This design was run with a modified .lib file in place of the original IHP SG13G2 PDK's. Gate delays, capacitances and power were changed (see the excerpt below), so these are not the results of the original IHP SG13G2. The PDK's .lef, .gds and wire RC files are unchanged.

### src/rtl/vc_input_buffer.sv
// Router input buffer: NUM_VC independent circular FIFOs behind one shared write port,
// with per-VC pop, head output, occupancy, full flag, credit return and sticky error flags.
module vc_input_buffer #(
    parameter int  DATA_W = 23,
    parameter int  DEPTH  = 8,
    parameter int  NUM_VC = 2,
    localparam int CNT_W  = $clog2(DEPTH + 1),
    localparam int VC_W   = (NUM_VC > 1) ? $clog2(NUM_VC) : 1
) (
    input  logic                     clk,
    input  logic                     rst,
    input  logic [DATA_W-1:0]        in_data,
    input  logic                     in_valid,
    input  logic [VC_W-1:0]          in_vc,
    input  logic [NUM_VC-1:0]        pop,
    output logic [NUM_VC*DATA_W-1:0] out_data,
    output logic [NUM_VC-1:0]        out_valid,
    output logic [NUM_VC*CNT_W-1:0]  count,
    output logic [NUM_VC-1:0]        full,
    output logic [NUM_VC-1:0]        credit_ret,
    output logic                     overflow_err,
    output logic                     underflow_err
);
    localparam int               PTR_W    = $clog2(DEPTH);
    localparam logic [CNT_W-1:0] FULL_CNT = CNT_W'(DEPTH);

    logic [DATA_W-1:0] r_mem    [NUM_VC][DEPTH];
    logic [PTR_W-1:0]  r_rd_ptr [NUM_VC];
    logic [PTR_W-1:0]  r_wr_ptr [NUM_VC];
    logic [CNT_W-1:0]  r_count  [NUM_VC];
    logic [NUM_VC-1:0] r_credit;
    logic              r_overflow;
    logic              r_underflow;

    logic [NUM_VC-1:0] w_nonempty;
    logic [NUM_VC-1:0] w_wr_acc;
    logic [NUM_VC-1:0] w_pop_acc;

    // A full VC still takes a write when its head leaves in the same cycle.
    always_comb begin
        for (int v = 0; v < NUM_VC; v++) begin
            w_nonempty[v] = (r_count[v] != '0);
            w_wr_acc[v]   = in_valid && (in_vc == VC_W'(v)) &&
                            ((r_count[v] != FULL_CNT) || pop[v]);
            w_pop_acc[v]  = pop[v] && w_nonempty[v];
        end
    end

    // NOTE: sequential state uses non-blocking assignments so every register samples pre-edge values.
    always_ff @(posedge clk) begin
        if (rst) begin
            for (int v = 0; v < NUM_VC; v++) begin
                r_rd_ptr[v] <= '0;
                r_wr_ptr[v] <= '0;
                r_count[v]  <= '0;
            end
            r_credit    <= '0;
            r_overflow  <= 1'b0;
            r_underflow <= 1'b0;
        end else begin
            for (int v = 0; v < NUM_VC; v++) begin
                if (w_wr_acc[v])  r_wr_ptr[v] <= r_wr_ptr[v] + PTR_W'(1);
                if (w_pop_acc[v]) r_rd_ptr[v] <= r_rd_ptr[v] + PTR_W'(1);
                r_count[v] <= r_count[v] + CNT_W'(w_wr_acc[v]) - CNT_W'(w_pop_acc[v]);
            end
            r_credit <= w_pop_acc;
            if (in_valid && !(|w_wr_acc))  r_overflow  <= 1'b1;
            if (|(pop & ~w_nonempty))      r_underflow <= 1'b1;
        end
    end

    // NOTE: storage has no reset; cleared pointers and counts make stale entries unreachable.
    always_ff @(posedge clk) begin
        for (int v = 0; v < NUM_VC; v++) begin
            if (!rst && w_wr_acc[v]) r_mem[v][r_wr_ptr[v]] <= in_data;
        end
    end

    // NOTE: every output gets a default before the loop so no latch is inferred.
    always_comb begin
        out_data  = '0;
        count     = '0;
        full      = '0;
        out_valid = w_nonempty;
        for (int v = 0; v < NUM_VC; v++) begin
            out_data[v*DATA_W +: DATA_W] = w_nonempty[v] ? r_mem[v][r_rd_ptr[v]] : '0;
            count[v*CNT_W +: CNT_W]      = r_count[v];
            full[v]                      = (r_count[v] == FULL_CNT);
        end
    end

    assign credit_ret    = r_credit;
    assign overflow_err  = r_overflow;
    assign underflow_err = r_underflow;
endmodule

### config.mk
export PLATFORM = ihp-sg13g2
export DESIGN_NAME = vc_input_buffer
export DESIGN_NICKNAME = d
export VERILOG_FILES = /design/src/rtl/vc_input_buffer.sv
export SDC_FILE = /design/constraint.sdc
export NUM_CORES = 1
export LEC_CHECK = 0
export BUFFER_PORTS_ARGS = -buffer_cell sg13g2_buf_2
export CAP_MARGIN = 5
export CORE_ASPECT_RATIO = 0.7
export CORE_MARGIN = 20
export CORE_UTILIZATION = 35
export CTS_CLUSTER_DIAMETER = 30
export DETAILED_ROUTE_END_ITERATION = 12
export LIB_FILES = /design/modified/sg13g2_stdcell_typ_1p20V_25C.lib
export PLACE_DENSITY = 0.61
export SLEW_MARGIN = 20
export SYNTH_ARGS = -nofsm -noshare
export SYNTH_HDL_FRONTEND = slang
export SYNTH_SLANG_ARGS = --single-unit
### constraint.sdc
create_clock -name clk -period 2.9 [get_ports clk]
set_clock_uncertainty 0.15 [all_clocks]
set_input_delay 0.435 -clock clk [delete_from_list [all_inputs] [get_ports clk]]
set_output_delay 0.435 -clock clk [all_outputs]
set_load 0.05 [all_outputs]
### ihp-sg13g2_excerpts/config.mk
# Excerpt of ihp-sg13g2/config.mk
# The design's config.mk overrides what is set with ?=.
export DONT_USE_CELLS += \
sg13g2_lgcp_1 \
sg13g2_sighold \
sg13g2_slgcp_1 \
sg13g2_dfrbp_2
export CORE_MARGIN ?= 17.5
export PLACE_DENSITY ?= 0.65
export MIN_ROUTING_LAYER    ?= Metal2
export MAX_ROUTING_LAYER    ?= Metal5
### ihp-sg13g2_excerpts/tech.lef
# Excerpt of ihp-sg13g2/lef/sg13g2_tech.lef
LAYER Metal2
  TYPE ROUTING ;
  DIRECTION VERTICAL ;
  PITCH 0.48 ;
  WIDTH 0.20 ;
END Metal2
LAYER Metal3
  TYPE ROUTING ;
  DIRECTION HORIZONTAL ;
  PITCH 0.42 ;
  WIDTH 0.20 ;
END Metal3
LAYER Metal4
  TYPE ROUTING ;
  DIRECTION VERTICAL ;
  PITCH 0.48 ;
  WIDTH 0.20 ;
END Metal4
LAYER Metal5
  TYPE ROUTING ;
  DIRECTION HORIZONTAL ;
  PITCH 0.42 ;
  WIDTH 0.20 ;
END Metal5
# Excerpt of ihp-sg13g2/lef/sg13g2_stdcell.lef
SITE CoreSite
  CLASS CORE ;
  SIZE 0.48 BY 3.78 ;
END CoreSite
### ihp-sg13g2_excerpts/setRC.tcl
# Excerpt of ihp-sg13g2/setRC.tcl
# kohm/um and pF/um, for estimates until the routed wires are extracted.
set_layer_rc -layer Metal2 -resistance 2.53519E-03 -capacitance 1.69121E-04
set_layer_rc -layer Metal3 -resistance 1.54329E-03 -capacitance 1.82832E-04
set_layer_rc -layer Metal4 -resistance 6.31424E-04 -capacitance 1.66454E-04
set_layer_rc -layer Metal5 -resistance 6.84051E-04 -capacitance 8.57431E-05
set_wire_rc -signal -resistance 2.07259E-03 -capacitance 1.73072E-04
set_wire_rc -clock -resistance 2.48603E-03 -capacitance 1.44812E-04
### ihp-sg13g2_excerpts/modified/cells.lib
/* modified .lib: these are not the original PDK's values */
/* Excerpt of the modified library that the flow read. Cells: for some kinds of gate, the type with
   the most total area after synthesis (run 1). Some cells of the worst setup path after layout (run
   1) are included. Some of that path's arcs have their delay table, with only the index points near
   the path's slews and loads. Of an arc's conditions, only those that set its delay on the path are
   kept. Further tables are examples, with their first few index points only. Other cells,
   attributes and tables are omitted. */
/* /design/modified/sg13g2_stdcell_typ_1p20V_25C.lib (modified) */
library (sg13g2_stdcell_typ_1p20V_25C) {
  delay_model : table_lookup;
  capacitive_load_unit (1,pf);
  leakage_power_unit : "1pW";
  time_unit : "1ns";
  voltage_unit : "1V";
  nom_voltage : 1.2;
  power_lut_template (POWER_7x7ds1) {
    variable_1 : input_transition_time;
    variable_2 : total_output_net_capacitance;
  }
  lu_table_template (TIMING_DELAY_7x7ds1) {
    variable_1 : input_net_transition;
    variable_2 : total_output_net_capacitance;
  }
  power_lut_template (passive_POWER_7x1ds1) {
    variable_1 : input_transition_time;
  }
  cell (sg13g2_a22oi_1) {
    area : 10.8486;
    cell_leakage_power : 59.712;
    pin (Y) {
      direction : "output";
      function : "!((A1*A2)+(B1*B2))";
      timing () {
        related_pin : "B1";
        timing_sense : negative_unate;
        timing_type : combinational;
        when : "(A1 * !A2)";
        cell_rise (TIMING_DELAY_7x7ds1) {
          index_1 ("0.0186, 0.0966");
          index_2 ("0.001, 0.0234");
          values ( \
            "0.0826677, 0.274463", \
            "0.127011, 0.326579" \
          );
        }
      }
    }
    pin (A1) {
      direction : "input";
      capacitance : 0.00297947;
    }
    pin (A2) {
      direction : "input";
      capacitance : 0.00297186;
    }
    pin (B1) {
      direction : "input";
      capacitance : 0.00291636;
    }
    pin (B2) {
      direction : "input";
      capacitance : 0.00289477;
    }
  }
  cell (sg13g2_and2_1) {
    area : 9.072;
    cell_leakage_power : 112.84;
    pin (X) {
      direction : "output";
      function : "(A*B)";
      timing () {
        related_pin : "A";
        timing_sense : positive_unate;
        timing_type : combinational;
        cell_rise (TIMING_DELAY_7x7ds1) {
          index_1 ("0.0186, 0.0966, 0.174");
          index_2 ("0.001, 0.0234, 0.039");
          values ( \
            "0.0875127, 0.178308, 0.235996", \
            "0.130003, 0.222083, 0.279671", \
            "0.157887, 0.251057, 0.308943" \
          );
        }
      }
    }
    pin (A) {
      direction : "input";
      capacitance : 0.00300022;
    }
    pin (B) {
      direction : "input";
      capacitance : 0.00299262;
    }
  }
  cell (sg13g2_buf_16) {
    area : 45.36;
    pin (X) {
      direction : "output";
      function : "A";
      timing () {
        related_pin : "A";
        timing_sense : positive_unate;
        timing_type : combinational;
        cell_rise (TIMING_DELAY_7x7ds1) {
          index_1 ("0.0186, 0.0966, 0.174, 0.3294");
          index_2 ("0.001, 0.3744");
          values ( \
            "0.095708, 0.222201", \
            "0.160073, 0.288607", \
            "0.201824, 0.333806", \
            "0.26254, 0.4018" \
          );
        }
      }
    }
    pin (A) {
      direction : "input";
      capacitance : 0.0219944;
    }
  }
  cell (sg13g2_buf_8) {
    area : 23.5872;
    cell_leakage_power : 387.906;
    pin (X) {
      direction : "output";
      function : "A";
      internal_power () {
        related_pin : "A";
        rise_power (POWER_7x7ds1) {
          index_1 ("0.0186, 0.0966, 0.174");
          index_2 ("0.001, 0.1872, 0.312");
          values ( \
            "0.0483469, 0.0538762, 0.0541559", \
            "0.0473945, 0.0512206, 0.0525436", \
            "0.0479896, 0.0504198, 0.0507219" \
          );
        }
      }
    }
    pin (A) {
      direction : "input";
      capacitance : 0.0110499;
    }
  }
  cell (sg13g2_dfrbpq_1) {
    area : 48.9888;
    cell_leakage_power : 377.782;
    pin (Q) {
      direction : "output";
      function : "IQ";
    }
    pin (CLK) {
      direction : "input";
      capacitance : 0.00274198;
      internal_power () {
        rise_power (passive_POWER_7x1ds1) {
          index_1 ("0.0186, 0.0966, 0.174");
          values ( \
            "0.0111573, 0.0107671, 0.0107938" \
          );
        }
      }
    }
    pin (D) {
      direction : "input";
      capacitance : 0.00140542;
    }
    pin (RESET_B) {
      direction : "input";
      capacitance : 0.00503579;
    }
    ff (IQ,IQN) {
      clear : "RESET_B'";
      clocked_on : "CLK";
      next_state : "D";
    }
  }
  cell (sg13g2_dfrbpq_2) {
    area : 50.8032;
    pin (Q) {
      direction : "output";
      function : "IQ";
      timing () {
        related_pin : "CLK";
        timing_sense : non_unate;
        timing_type : rising_edge;
        cell_rise (TIMING_DELAY_7x7ds1) {
          index_1 ("0.0186, 0.0966, 0.174");
          index_2 ("0.078, 0.1296");
          values ( \
            "0.325225, 0.407574", \
            "0.368358, 0.450815", \
            "0.397832, 0.480138" \
          );
        }
      }
    }
    pin (CLK) {
      direction : "input";
      capacitance : 0.00275127;
    }
    pin (D) {
      direction : "input";
      capacitance : 0.00140905;
    }
    pin (RESET_B) {
      direction : "input";
      capacitance : 0.00507941;
    }
    ff (IQ,IQN) {
      clear : "RESET_B'";
      clocked_on : "CLK";
      next_state : "D";
    }
  }
  cell (sg13g2_inv_1) {
    area : 5.4432;
    cell_leakage_power : 30.8716;
    pin (Y) {
      direction : "output";
      function : "!(A)";
    }
    pin (A) {
      direction : "input";
      capacitance : 0.0028101;
    }
  }
  cell (sg13g2_inv_2) {
    area : 7.2576;
    pin (Y) {
      direction : "output";
      function : "!(A)";
      timing () {
        related_pin : "A";
        timing_sense : negative_unate;
        timing_type : combinational;
        cell_fall (TIMING_DELAY_7x7ds1) {
          index_1 ("0.0966, 0.174, 0.3294");
          index_2 ("0.001, 0.0468");
          values ( \
            "0.0496162, 0.170011", \
            "0.0622952, 0.219225", \
            "0.0782026, 0.29272" \
          );
        }
      }
    }
    pin (A) {
      direction : "input";
      capacitance : 0.00556138;
    }
  }
  cell (sg13g2_mux2_1) {
    area : 18.144;
    cell_leakage_power : 197.071;
    pin (X) {
      direction : "output";
      function : "(!S*A0)+(S*A1)";
      internal_power () {
        related_pin : "S";
        rise_power (POWER_7x7ds1) {
          index_1 ("0.0186, 0.0966");
          index_2 ("0.001, 0.0234, 0.039");
          values ( \
            "0.00689835, 0.0071876, 0.0072085", \
            "0.00682893, 0.00710351, 0.0071479" \
          );
        }
      }
    }
    pin (A0) {
      direction : "input";
      capacitance : 0.00283616;
    }
    pin (A1) {
      direction : "input";
      capacitance : 0.0029423;
    }
    pin (S) {
      direction : "input";
      capacitance : 0.00515132;
    }
  }
  cell (sg13g2_mux4_1) {
    area : 38.1024;
    pin (X) {
      direction : "output";
      function : "(A0*(!S0*!S1))+(A1*(S0*!S1))+(A2*(!S0*S1))+(A3*(S0*S1))";
      timing () {
        related_pin : "S0";
        timing_sense : negative_unate;
        timing_type : combinational;
        when : "(A2 * !A3 * S1)";
        cell_fall (TIMING_DELAY_7x7ds1) {
          index_1 ("0.0186, 0.0966, 0.174");
          index_2 ("0.001, 0.0234");
          values ( \
            "0.393567, 0.557074", \
            "0.473545, 0.636767", \
            "0.524564, 0.687608" \
          );
        }
      }
    }
    pin (A0) {
      direction : "input";
      capacitance : 0.00283805;
    }
    pin (A1) {
      direction : "input";
      capacitance : 0.00281493;
    }
    pin (A2) {
      direction : "input";
      capacitance : 0.00283667;
    }
    pin (A3) {
      direction : "input";
      capacitance : 0.00289967;
    }
    pin (S0) {
      direction : "input";
      capacitance : 0.00841376;
    }
    pin (S1) {
      direction : "input";
      capacitance : 0.00511841;
    }
  }
  cell (sg13g2_nand4_1) {
    area : 10.8864;
    cell_leakage_power : 48.5331;
    pin (Y) {
      direction : "output";
      function : "!(A*B*C*D)";
      timing () {
        related_pin : "A";
        timing_sense : negative_unate;
        timing_type : combinational;
        cell_rise (TIMING_DELAY_7x7ds1) {
          index_1 ("0.0186, 0.0966");
          index_2 ("0.001, 0.0234");
          values ( \
            "0.03107, 0.103458", \
            "0.0598788, 0.152758" \
          );
        }
      }
    }
    pin (A) {
      direction : "input";
      capacitance : 0.00261264;
    }
    pin (B) {
      direction : "input";
      capacitance : 0.00273941;
    }
    pin (C) {
      direction : "input";
      capacitance : 0.00275645;
    }
    pin (D) {
      direction : "input";
      capacitance : 0.0027294;
    }
  }
  cell (sg13g2_nor2_1) {
    area : 7.2576;
    cell_leakage_power : 33.9986;
    pin (Y) {
      direction : "output";
      function : "!(A+B)";
      timing () {
        related_pin : "A";
        timing_sense : negative_unate;
        timing_type : combinational;
        cell_rise (TIMING_DELAY_7x7ds1) {
          index_1 ("0.0186, 0.0966, 0.174");
          index_2 ("0.001, 0.0234, 0.039");
          values ( \
            "0.0742478, 0.306063, 0.464972", \
            "0.116131, 0.361151, 0.520594", \
            "0.138888, 0.409217, 0.570694" \
          );
        }
      }
    }
    pin (A) {
      direction : "input";
      capacitance : 0.00416573;
    }
    pin (B) {
      direction : "input";
      capacitance : 0.00399911;
    }
  }
  cell (sg13g2_o21ai_1) {
    area : 9.072;
    cell_leakage_power : 100.046;
    pin (Y) {
      direction : "output";
      function : "!((A1+A2)*B1)";
      timing () {
        related_pin : "A1";
        timing_sense : negative_unate;
        timing_type : combinational;
        cell_rise (TIMING_DELAY_7x7ds1) {
          index_1 ("0.0186, 0.0966");
          index_2 ("0.001, 0.0234, 0.039");
          values ( \
            "0.107615, 0.360039, 0.532884", \
            "0.153511, 0.412212, 0.585512" \
          );
        }
      }
    }
    pin (A1) {
      direction : "input";
      capacitance : 0.00300068;
    }
    pin (A2) {
      direction : "input";
      capacitance : 0.00297313;
    }
    pin (B1) {
      direction : "input";
      capacitance : 0.00285657;
    }
  }
  cell (sg13g2_or4_1) {
    area : 14.5152;
    cell_leakage_power : 101.769;
    pin (X) {
      direction : "output";
      function : "(A+B+C+D)";
      timing () {
        related_pin : "A";
        timing_sense : positive_unate;
        timing_type : combinational;
        cell_rise (TIMING_DELAY_7x7ds1) {
          index_1 ("0.0186, 0.0966");
          index_2 ("0.001, 0.0234, 0.039");
          values ( \
            "0.087815, 0.178348, 0.235789", \
            "0.143819, 0.234153, 0.291613" \
          );
        }
      }
    }
    pin (A) {
      direction : "input";
      capacitance : 0.00305366;
    }
    pin (B) {
      direction : "input";
      capacitance : 0.00294664;
    }
    pin (C) {
      direction : "input";
      capacitance : 0.00290798;
    }
    pin (D) {
      direction : "input";
      capacitance : 0.0028111;
    }
  }
  cell (sg13g2_tiehi) {
    area : 7.2576;
    cell_leakage_power : 44.7109;
    pin (L_HI) {
      direction : "output";
      function : "1";
    }
  }
  cell (sg13g2_xor2_1) {
    area : 14.5152;
    cell_leakage_power : 73.9268;
    pin (X) {
      direction : "output";
      function : "(A^B)";
      timing () {
        related_pin : "A";
        timing_sense : non_unate;
        timing_type : combinational;
        cell_rise (TIMING_DELAY_7x7ds1) {
          index_1 ("0.0186, 0.0966, 0.174");
          index_2 ("0.001, 0.0234, 0.039");
          values ( \
            "0.109231, 0.354641, 0.522721", \
            "0.162452, 0.416207, 0.584834", \
            "0.195021, 0.468032, 0.638071" \
          );
        }
      }
    }
    pin (A) {
      direction : "input";
      capacitance : 0.00660706;
    }
    pin (B) {
      direction : "input";
      capacitance : 0.00590595;
    }
  }
}
Results with the modified .lib:
After elaboration in Yosys (flattened, before gate mapping). Memories as Yosys holds them, arrays and structs flattened. Cells that the tools add are included. W data, S select, Z words.

Register bits: 4. Memory bits (writable): 388. Input port bits: 29. Output and inout bits: 62. Logic and storage cells: 98. Memories kept: 4.

$add $sub $neg: 8. Magnitude comparators: 6. Equality and inequality tests: 4. Multiplexer cells: 40. Bitwise logic cells: 13. Reduce and logical (&&, ||, !) cells: 20.

Memory list: r_mem (words 2, bits a word 184, read ports 2, clocked after Yosys merged registers in 0, wr ports 1, line 27) `logic [DATA_W-1:0] r_mem [NUM_VC][DEPTH];`; r_count (words 2, bits a word 4, read ports 2, clocked after Yosys merged registers in 0, wr ports 2, line 30) `logic [CNT_W-1:0] r_count [NUM_VC];`; r_rd_ptr (words 2, bits a word 3, read ports 2, clocked after Yosys merged registers in 0, wr ports 2, line 28) `logic [PTR_W-1:0] r_rd_ptr [NUM_VC];`; r_wr_ptr (words 2, bits a word 3, read ports 2, clocked after Yosys merged registers in 0, wr ports 2, line 29) `logic [PTR_W-1:0] r_wr_ptr [NUM_VC];`.

Operator list (number): $mux W184 (4); $mux W23 (8); $reduce_or A184 Y1 (1); $bmux W23 S3 (2); $demux W23 S3 (2); $mux W1 (18); $ge A4 B4 Y1 const B (4); $not A3 Y4 (4); $add A3 B1 Y3 const B (4); $mux W3 (4); $logic_and A1 B1 Y1 (11); $add A4 B1 Y4 (2); $eq A4 B4 Y1 const B (2); $lt A4 B1 Y1 const B (2); $mux W4 (2); $ne A4 B4 Y1 const B (2); $reduce_bool A4 Y1 (2); $sub A4 B1 Y4 (2); $or A1 B1 Y1 (6); $reduce_or A2 Y1 (2); $and A2 B2 Y2 (1); $logic_not A1 Y1 (2); $logic_or A1 B1 Y1 (2); $not A2 Y2 (1); $not A1 Y1 (1).

Longest topological paths before layout. Gate-level depths: netlist (run 1).

Depth after elaboration: 8. Gate-level depth with buffers: 8. Gate-level depth less buffers: 4.

Least setup slack after synthesis (run 1). OpenSTA, ideal clock, no wires.

Kind: flip-flop to output port. Start point: mem r_count[0][6] (netlist name). End point: out out_data[25]. Arrival time: 2.136 ns. Data required time: 2.315 ns. Slack: 0.179 ns. Cell stages (with the launch flop): 8. Path buffers: 3. Path through: dfrbpq_1 buf_4 or4_1 buf_4 nor2b_2 buf_2 a22oi_1 inv_1.

RTL lines: start: declaration (line 30); end: declaration (line 16) `output logic [NUM_VC*DATA_W-1:0] out_data,`.

Cells and area after synthesis (run 1), for the excerpt's cell types.
Instances and area: dfrbpq_1 (number 392, area of all instances 19203.6 um^2); mux2_1 (number 374, area of all instances 6785.9 um^2); mux4_1 (number 92, area of all instances 3505.4 um^2); buf_8 (number 31, area of all instances 731.2 um^2); buf_16 (number 15, area of all instances 680.4 um^2); a22oi_1 (number 48, area of all instances 520.7 um^2); inv_1 (number 53, area of all instances 288.5 um^2); nand4_1 (number 19, area of all instances 206.8 um^2); nor2_1 (number 25, area of all instances 181.4 um^2); xor2_1 (number 6, area of all instances 87.1 um^2); o21ai_1 (number 7, area of all instances 63.5 um^2); and2_1 (number 5, area of all instances 45.4 um^2); or4_1 (number 3, area of all instances 43.5 um^2); inv_2 (number 2, area of all instances 14.5 um^2); tiehi (number 1, area of all instances 7.3 um^2); other types (21) (number 165, area of all instances 1558.6 um^2); all cells (number 1238, area of all instances 33923.8 um^2).

Slew, load and delay along the final worst setup path (run 1). With extracted wires. A load is pins plus wire; the timer also models wire resistance, so a delay can differ from the table's value at that load.

Kind: flip-flop to output port. Launch clock arrival: 0.6868 ns.

Arcs: dfrbpq_2 (pins CLK->Q, edge in and out rise->rise, input wire delay 0.0000 ns, input transition 0.0402 ns, load 0.1111 pF, arc delay 0.3883 ns, arrival at the output 1.0751 ns); buf_16 (pins A->X, edge in and out rise->rise, input wire delay 0.0027 ns, input transition 0.2649 ns, load 0.1139 pF, arc delay 0.2778 ns, arrival at the output 1.3555 ns); buf_16 (pins A->X, edge in and out rise->rise, input wire delay 0.0029 ns, input transition 0.0853 ns, load 0.0914 pF, arc delay 0.1809 ns, arrival at the output 1.5393 ns); mux4_1 (pins S0->X, edge in and out rise->fall, input wire delay 0.0008 ns, input transition 0.0645 ns, load 0.0039 pF, arc delay 0.4615 ns, arrival at the output 2.0016 ns); a22oi_1 (pins B1->Y, edge in and out fall->rise, input wire delay 0.0000 ns, input transition 0.0816 ns, load 0.0200 pF, arc delay 0.2861 ns, arrival at the output 2.2878 ns); inv_2 (pins A->Y, edge in and out rise->fall, input wire delay 0.0007 ns, input transition 0.2904 ns, load 0.0129 pF, arc delay 0.1261 ns, arrival at the output 2.4146 ns); buf_8 (pins A->X, edge in and out fall->fall, input wire delay 0.0001 ns, input transition 0.0938 ns, load 0.0562 pF, arc delay 0.2023 ns, arrival at the output 2.6170 ns).

Arrival time: 2.6183 ns. Data required time: 2.3150 ns. Slack: -0.3033 ns.

Results with the modified .lib:
==> flow_summary.json, run 1 <==
{
  "boundaryPins": 91,
  "finalHoldViolCount": 0,
  "cp.arrival_ns": 2.62,
  "synth_flop_cell": "dfrbpq_1",
  "startpoint_type": "register",
  "dieArea_um2": 123800,
  "portBuffers": 90,
  "place.gp.congestion": 0.4696,
  "busiest_layer": "Metal2",
  "maxCapViolations": 0,
  "setup_slack_ns": -0.3033,
  "first_iter_violations": 340,
  "clk_pin_slew_ns": 0.04,
  "first_global_vias": 12700,
  "drv_fanout": 1,
  "power_leakage_nw": 2652,
  "hold_path.class": "input pin to register",
  "syn_avg_cell_area_um2": 27.40,
  "synthSimpleGateAreaFrac_pct": 3.006,
  "cts_tree": "built",
  "rsz0062_at_grt": "true",
  "drt-metal2-wl_mm": 32.24,
  "critPathKind": "register to output pin",
  "finalSetupViolations": 46,
  "synth_mux_area_share_pct": 30.34,
  "core_um2": 95500,
  "timing.final.crit_share_pct": 110.5,
  "hold_slack_ns": 0.08715,
  "fmax_mhz": 312.2,
  "fp.dieH_um": 300.5,
  "failed_checks": "max-fanout violations, negative setup slack",
  "final_core_util_pct": 47.97,
  "via_per_inst": 5.550,
  "seq_area_frac_synth_pct": 56.61,
  "slew_violations": 0,
  "powerDensity_nw_per_um2": 460.1,
  "global_route.usage.metal2_pct": 14.94,
  "setup_tns_ns": -8.837,
  "synth_compound_area_share_pct": 2.177,
  "nFillCells": 5090,
  "numCtsBuffers": 125,
  "grt_max_degree": 17,
  "clkSinkCount": 392,
  "dr.pass1.iters": 6,
  "cp.required_ns": 2.32,
  "period_needed_ns": 3.203,
  "rows": 68,
  "metal3WireLength_mm": 30.26,
  "finalPower_mw": 21.08,
  "drive_gt1_share_pct": 22.48,
  "cts_max_level": 4,
  "areaGrowthSynthToFinish_pct": 35.03,
  "crit_fanout": 7,
  "tap_cells": 0,
  "synth_comb_area_leader": "multiplexers",
  "initial_core_util_pct": 35.53,
  "ant_nets": 0,
  "ys_types": 36,
  "insertion_delay_ns": 0.69,
  "num-nets-final": 1965,
  "grt_overflow": 0,
  "yosys_register_bits": 392,
  "cts-root-buf": "buf_16",
  "synth_xor_area_share_pct": 0.3423,
  "place_ws_ns": -0.2892,
  "end_kind": "output pin",
  "rrSetupSlack_ns": 0.24,
  "yosys_warnings": 1,
  "grt_util_metal4_pct": 0,
  "ir_drop_v": 0.009960,
  "grt_pass1_wl_mm": 95.51,
  "slew_headroom_pct": 76.07,
  "clockBufferDepth": 3,
  "vias": 11210,
  "drc": 0,
  "routedWlPerCell_um": 31.13,
  "status": "complete, but fails checks",
  "dieWidth_um": 412.1,
  "wl_mm": 62.88,
  "diodes": 0,
  "worst_pin_slew_ns": 0.5999,
  "grt.total_usage_pct": 6.598,
  "grt_antenna_before_repair": 0,
  "metal4_length_um": 367,
  "netlist_instances": 1238,
  "synth.cell_area_um2": 33930,
  "post-dp-hpwl_mm": 45.93,
  "gr-usage-metal3_pct": 11.75
}
## per-layer routing
metal   vias up  share of wire (%)
Metal2     5100                 51
Metal3       84                 48
Metal4        4               0.58
Metal1     6024                  -
Metal5        -              0.017
## state kept, by name (all words and copies together) (netlist names)
name and flops:
credit_ret 2, overflow_err 1, r_count 8, r_mem 368
r_rd_ptr 6, r_wr_ptr 6, underflow_err 1
## report_power, final
part | internal (mW) | switching [mW]
Combinational | 0.667 | 0.536
Sequential | 7.96 | 0.168
Clock | 8.89 | 2.84
## worst max-delay path: stages (launching register included)
cell      delay, ns
dfrbpq_2       0.39
buf_16         0.28
buf_16         0.18
mux4_1         0.46
a22oi_1        0.29
inv_2          0.13
buf_8          0.20
## final cells by class
class                           count  area (µm²)  area share (%)
Sequential cell                   392       19230           41.97
Multi-Input combinational cell    648       12170           26.57
Clock buffer                      159        6200           13.53
Timing Repair Buffer              322        4529           9.886
Tie cell                          392        2845           6.211
Clock inverter                     52       457.2          0.9981
Inverter                           55       382.8          0.8357
## cells in the final DEF, fill, tap and decap left out, types with 2 or more instances in the layout
cell type / count
buf_16: 140
nand4_1: 19
nor3_1: 5
inv_1: 11
nor2_2: 3
and2_1: 4
inv_4: 23
nor2b_2: 2
xor2_1: 6
dfrbpq_1: 380
dfrbpq_2: 12
a21o_1: 3
a22oi_1: 48
or3_1: 2
nand2_1: 7
nor3_2: 4
or4_1: 3
buf_2: 72
buf_4: 32
nand3_1: 17
mux4_1: 92
tiehi: 392
nand3b_1: 3
o21ai_1: 7
xnor2_1: 2
and3_1: 2
inv_2: 73
a21oi_1: 8
nor2b_1: 4
buf_1: 140
nor2_1: 25
mux2_1: 374
a221oi_1: 3
buf_8: 91
dlygate4sd3_1: 6
## stage by stage
stage                     cell area (µm²)  instances
final                               45810       2020
after global routing                45810       2020
after CTS                           45370       1998
after detailed placement            37360       1753
after global placement              37360       1753
after floorplan                     36760       1629
## Yosys cell counts (6+ instances only)
cell,n,share of area (%)
nand3_1,17,0.45
buf_8,31,2.2
nor2_1,25,0.53
nand2_1,7,0.15
a21oi_1,8,0.21
buf_2,27,0.72
dfrbpq_1,392,57
o21ai_1,7,0.19
buf_16,15,2.0
buf_1,57,1.2
inv_1,53,0.85
nand4_1,19,0.61
a22oi_1,48,1.5
buf_4,12,0.51
mux2_1,374,20
mux4_1,92,10
xor2_1,6,0.26
## cell families (layout without fill, tap and decap cells)
family	after synthesis	after routing
buf+inv	197	588
compound gates	69	69
simple gates	105	105
other cells	1	392
mux	466	466
xor+xnor	8	8
flops	392	392
## path summary, 6_finish.rpt
path | endpoint | depth (start not counted) | from
hold / removal | r_mem[0][304] | 2 | in_data[5]
hold reg to reg | overflow_err | 2 | overflow_err
setup / recovery | out_data[33] | 6 | r_rd_ptr[0][3]
setup reg to reg | r_mem[0][221] | 8 | r_count[0][6]
## what timing repair did
item,in CTS,in global routing
hold endpoints to repair,7,1
pin swaps,22,19
resized for setup,163,42
setup buffers,29,24
hold buffers,5,1
setup endpoints to repair,78,224
(Power assumes the default switching activity.)
==> run 2, diff against run 1 <==
- PLACE_DENSITY: 0.61 -> 0.63
- clock period: 2.9 -> 2.7 ns (I/O delays scaled with it)
Results with the modified .lib:
==> run 2 against run 1 <==
Flip-flop and latch count unchanged. Register-to-register slack lost 0.14 ns. Total power grew 8.5%. Highest routed layer is now Metal4. Largest cell class unchanged. The run still ends with max-fanout violations, negative setup slack unresolved.
==> flow_summary.json, run 2 (synthesis results as in run 1) <==
{
  "status": "complete, but fails checks",
  "failed_checks": "max-fanout violations, negative setup slack",
  "portBuffers": 90,
  "final_core_util_pct": 48.62,
  "routedWlPerCell_um": 32.43,
  "areaGrowthSynthToFinish_pct": 36.87,
  "switching_power_mw": 3.818,
  "ant_nets": 0,
  "place_ws_ns": -0.06173,
  "grt_overflow": 0,
  "grt_antenna_before_repair": 0,
  "worst_pin_slew_ns": 0.5440,
  "boundaryPins": 91,
  "crit_fanout": 8,
  "p_sw_share_pct": 16.70,
  "clk_pin_slew_ns": 0.05,
  "numCtsBuffers": 120,
  "multi_input_area_um2": 12170,
  "grt_max_degree": 17,
  "drive_gt1_share_pct": 23.11,
  "finalSetupViolations": 46,
  "placed_area_um2": 37730,
  "grt.total_usage_pct": 6.869,
  "slew_violations": 0,
  "grt_pass1_wl_mm": 98.51,
  "drt-metal2-wl_mm": 32.95,
  "cp_common_cell": "buf_16",
  "comb_power_share_pct": 6.0,
  "rsz0062_at_grt": "true",
  "maxCapViolations": 0,
  "finalHoldViolCount": 0,
  "cp.required_ns": 2.14,
  "clockBufferDepth": 3,
  "cts-root-buf": "buf_16",
  "drc": 0,
  "initial_core_util_pct": 35.53,
  "cp.arrival_ns": 2.60,
  "r2r_start": "r_count[0][6]",
  "hold_path.class": "input pin to register",
  "critPathSlowestCell": "mux4_1",
  "seq_area_um2": 19220,
  "core_um2": 95500,
  "startpoint_type": "register",
  "p_int_mw": 19.04,
  "timing.final.crit_share_pct": 117.0,
  "hold_start": "in_data[15]",
  "cts_tree": "built",
  "wl_mm": 65.68,
  "slew_headroom_pct": 78.31,
  "powerDensity_nw_per_um2": 492.3,
  "fp.dieH_um": 300.5,
  "critPathKind": "register to output pin",
  "place.gp.congestion": 0.4703,
  "post-dp-hpwl_mm": 47.78,
  "dieWidth_um": 412.1,
  "largest_reg_flops": 368,
  "dieArea_um2": 123800,
  "rows": 68,
  "sequentialPowerShare_pct": 38.2,
  "tap_cells": 0,
  "nFillCells": 5043,
  "dr.pass1.iters": 4,
  "diodes": 0,
  "clkSinkCount": 392,
  "drv_fanout": 1,
  "via_per_inst": 5.593,
  "layout_common_cells": "tiehi (392), dfrbpq_1 (381), mux2_1 (374)",
  "metal3WireLength_mm": 32.31,
  "vias": 11330,
  "insertion_delay_ns": 0.69,
  "fmax_mhz": 316.6,
  "crit_path_start": "r_rd_ptr[0][3]",
  "first_global_vias": 12800,
  "power_leakage_nw": 2632,
  "p_clk_share_pct": 55.8,
  "metal4_length_um": 417,
  "crit_path_max_incr_delay_ns": 0.51,
  "setup_slack_ns": -0.4589,
  "num-nets-final": 1970,
  "ir_drop_v": 0.01274,
  "cp_cell_sequence": "buf_16 > buf_16 > buf_1 > mux4_1 > a22oi_1 > inv_2 > buf_8",
  "final_common_cell": "tiehi",
  "period_needed_ns": 3.159,
  "stdcell_area_um2": 46430,
  "first_iter_violations": 375,
  "end_kind": "output pin",
  "cts_max_level": 4
}
[run 2: cell types whose count changed in the layout (fill, tap and decap cells not counted), sizes merged]
cell	delta
inv	-12
buf	+10
dlygate4sd3	+7
[run 2: metrics by stage]
stage	TNS [ns]	power (mW)	instances	hold WS, ns
after floorplan	0	9.571	1629	0.2850
after global placement	-0.2719	9.914	1769	0.3029
after detailed placement	-0.4591	9.936	1769	0.3055
after CTS	-19.08	22.86	2004	0.002002
after global routing	-21.98	23.36	2025	0.06131
final	-14.83	22.86	2025	0.08590
[run 2: per-layer routing]
layer   up-vias  global-route usage (%)  part of all wire [%]
Metal5        -                       0                     0
Metal4        0                       0                  0.63
Metal3       68                   12.44                    49
Metal2     5239                   15.29                    50
Metal1     6018                       -                     -
[run 2: final timing paths]
| kind | endpoint | slack, ns | cells past startpoint |
|---|---|---|---|
| hold reg to reg | r_mem[0][153] | 0.32 | 1 |
| hold / removal | r_mem[0][15] | 0.09 | 2 |
| setup reg to reg | r_mem[0][306] | 0.10 | 7 |
| setup / recovery | out_data[45] | -0.46 | 7 |
[run 2: final cells by class]
cell class                 count  share of cell area (%)
timing repair buffer         332                   11.02
sequential                   392                   41.40
multi-input combinational    648                   26.21
tie                          392                   6.127
clock inverter                40                  0.7502
inverter                      55                  0.8323
clock buffer                 166                   13.66
[run 2: power groups by stage]
stage | Combinational, mW | Clock, mW | Sequential, mW
finish | 1.37 | 12.8 | 8.74
global route | 1.47 | 13.1 | 8.77
CTS | 1.29 | 12.8 | 8.74
detailed placement | 1.10 | 0 | 8.84
global placement | 1.09 | 0 | 8.83
floorplan | 0.801 | 0 | 8.77
[run 2: repair_timing]
action                     CTS  global route
hold endpoints to repair    26             2
hold buffers                12             1
setup endpoints to repair   54           193
pin swaps                   34            33
setup buffers               17            20
gates resized for setup    172            58
[run 2: worst max-delay path: cells and delay by family, from the launching register on]
kind,cells,cell delay [ns]
AOI/OAI and AO/OA,1,0.18
buffers and inverters,5,0.88
DFF,1,0.34
muxes,1,0.51
==> run 3, diff against run 2 <==
- CORE_UTILIZATION: 35 -> 54
- PLACE_DENSITY: 0.63 -> 0.86
Results with the modified .lib:
==> run 3 against run 2 <==
The flow still finishes with violations (max-fanout violations, negative setup slack). Fmax is 0.70% lower. Final cell count fell by 1.5%. Sequential share of layout area is 1.2 points higher. Hold slack got worse by 0.018 ns. Largest cell class unchanged. Largest power group unchanged.
==> flow_summary.json, run 3 (synthesis results as in run 1) <==
{
  "status": "complete, but fails checks",
  "failed_checks": "max-fanout violations, negative setup slack",
  "cts_tree": "built",
  "cp.arrival_ns": 2.63,
  "setup_tns_ns": -16.01,
  "finalPower_mw": 21.30,
  "portBuffers": 90,
  "crit_path_max_incr_delay_ns": 0.48,
  "min_path_cells": 2,
  "nFillCells": 2145,
  "drive_gt1_share_pct": 21.35,
  "slew_violations": 0,
  "rows": 54,
  "worstRegToRegCells": 8,
  "final_core_util_pct": 73.91,
  "via_per_inst": 6.107,
  "rrSetupSlack_ns": -0.06,
  "power_leakage_nw": 1063,
  "metal3WireLength_mm": 31.41,
  "insertion_delay_ns": 0.68,
  "r2r_start": "r_count[0][2]",
  "cp.required_ns": 2.14,
  "wl_mm": 71.70,
  "drv_fanout": 1,
  "slew_headroom_pct": 78.09,
  "critPathSlowestCell": "mux4_1",
  "fmax_mhz": 314.4,
  "diodes": 0,
  "hold_path.class": "input pin to register",
  "grt_antenna_before_repair": 0,
  "first_iter_violations": 746,
  "final_common_cell": "tiehi",
  "cp_cell_sequence": "buf_1 > buf_8 > mux4_1 > a22oi_1 > inv_2 > buf_8",
  "num-nets-final": 1949,
  "finalSetupViolations": 62,
  "end_kind": "output pin",
  "core_um2": 61040,
  "worst_pin_slew_ns": 0.5494,
  "cp_common_cell": "buf_8",
  "ir_drop_v": 0.009770,
  "tap_cells": 0,
  "startpoint_type": "register",
  "grt_overflow": 0,
  "grt_pass1_wl_mm": 104.7,
  "period_needed_ns": 3.181,
  "clk_pin_slew_ns": 0.04,
  "hold_end": "r_mem[0][101]",
  "dieArea_um2": 84800,
  "hold_start": "in_data[9]",
  "clockBufferDepth": 3,
  "layout_common_cells": "tiehi (392), dfrbpq_1 (380), mux2_1 (374)",
  "place.gp.congestion": 0.5429,
  "finalHoldViolCount": 0,
  "critPathKind": "register to output pin",
  "initial_core_util_pct": 55.58,
  "drc": 0,
  "crit_fanout": 5,
  "drt-metal2-wl_mm": 38.17,
  "crit_path_start": "r_rd_ptr[0][3]",
  "maxCapViolations": 0,
  "dieWidth_um": 339.6,
  "boundaryPins": 91,
  "timing.final.crit_share_pct": 117.8,
  "setup_slack_ns": -0.4811,
  "first_global_vias": 13050,
  "largest_reg_flops": 368,
  "clkSinkCount": 392,
  "routedWlPerCell_um": 35.94,
  "fp.dieH_um": 249.7,
  "numCtsBuffers": 109,
  "dr.pass1.iters": 4,
  "ant_nets": 0,
  "cts-root-buf": "buf_16",
  "post-dp-hpwl_mm": 46.13,
  "areaGrowthSynthToFinish_pct": 32.98,
  "rsz0062_at_grt": "true",
  "metal4_length_mm": 2.114,
  "cts_max_level": 4,
  "grt_max_degree": 17,
  "r2r_end": "r_mem[0][130]",
  "vias": 12180,
  "grt.total_usage_pct": 10.73,
  "powerDensity_nw_per_um2": 472.2
}
==> run 3: changes by cell type in the layout (fill, tap and decap cells not counted), sizes merged <==
cell	change
buf	-24
inv	+2
dlygate4sd3	-8
==> run 3: how the worst max path moves through the flow <==
| stage | endpoint | depth (start not counted) | slack (ns) |
|---|---|---|---|
| final | out_data[32] | 6 | -0.48 |
| after global routing | out_data[40] | 6 | -0.62 |
| after CTS | out_data[37] | 6 | -0.52 |
| after detailed placement | out_data[13] | 7 | -0.26 |
| after global placement | out_data[34] | 5 | 0.005 |
| after floorplan | out_data[25] | 7 | 0.009 |
==> run 3: power by group <==
part	internal, mW	switching (mW)
combinational	0.722	0.631
sequential	8.55	0.207
clock	8.34	2.85
total	17.6	3.69
==> run 3: area by class of cell <==
cell class	count	area (µm²)	share of cell area, %
Timing Repair Buffer	322	4688	10.39
Sequential cell	392	19230	42.62
Tie cell	392	2845	6.306
Inverter	55	362.9	0.8044
Multi-Input combinational cell	648	12170	26.98
Clock inverter	42	388.3	0.8607
Clock buffer	144	5432	12.04
==> run 3: through the flow <==
step	hold WS, ns	cell area [µm²]	std cells	worst slack, ns
after floorplan	0.2850	36760	1629	0.008715
after global placement	0.2781	37470	1772	0.005308
after detailed placement	0.3057	37480	1773	-0.2622
after CTS	0.003899	44650	1981	-0.5157
after global routing	0.02337	45110	1995	-0.6203
final	0.06822	45110	1995	-0.4811
==> run 3: metal layers <==
metal / vias to the layer above / share of wire, % / track usage (%)
Metal1: 5973 / - / -
Metal2: 5884 / 53 / 26.53
Metal3: 324 / 44 / 17.20
Metal4: 2 / 2.9 / 0.2184
Metal5: - / 0.0042 / 0
==> run 3: timing repair <==
| item | in CTS | in global routing |
|---|---|---|
| hold buffers | 5 | 0 |
| endpoints found under the hold margin | 9 | 0 |
| setup buffers | 18 | 15 |
| gates resized for setup | 183 | 42 |
| endpoints found under the setup margin | 53 | 276 |
| cloned | 0 | 0 |
| pin swaps | 20 | 22 |
==> run 3: critical path: cells and delay by family (launching register included) <==
kind / cells / cell delay, ns
flops: 1 / 0.30
compound gates: 1 / 0.39
mux: 1 / 0.48
buf+inv: 4 / 0.77
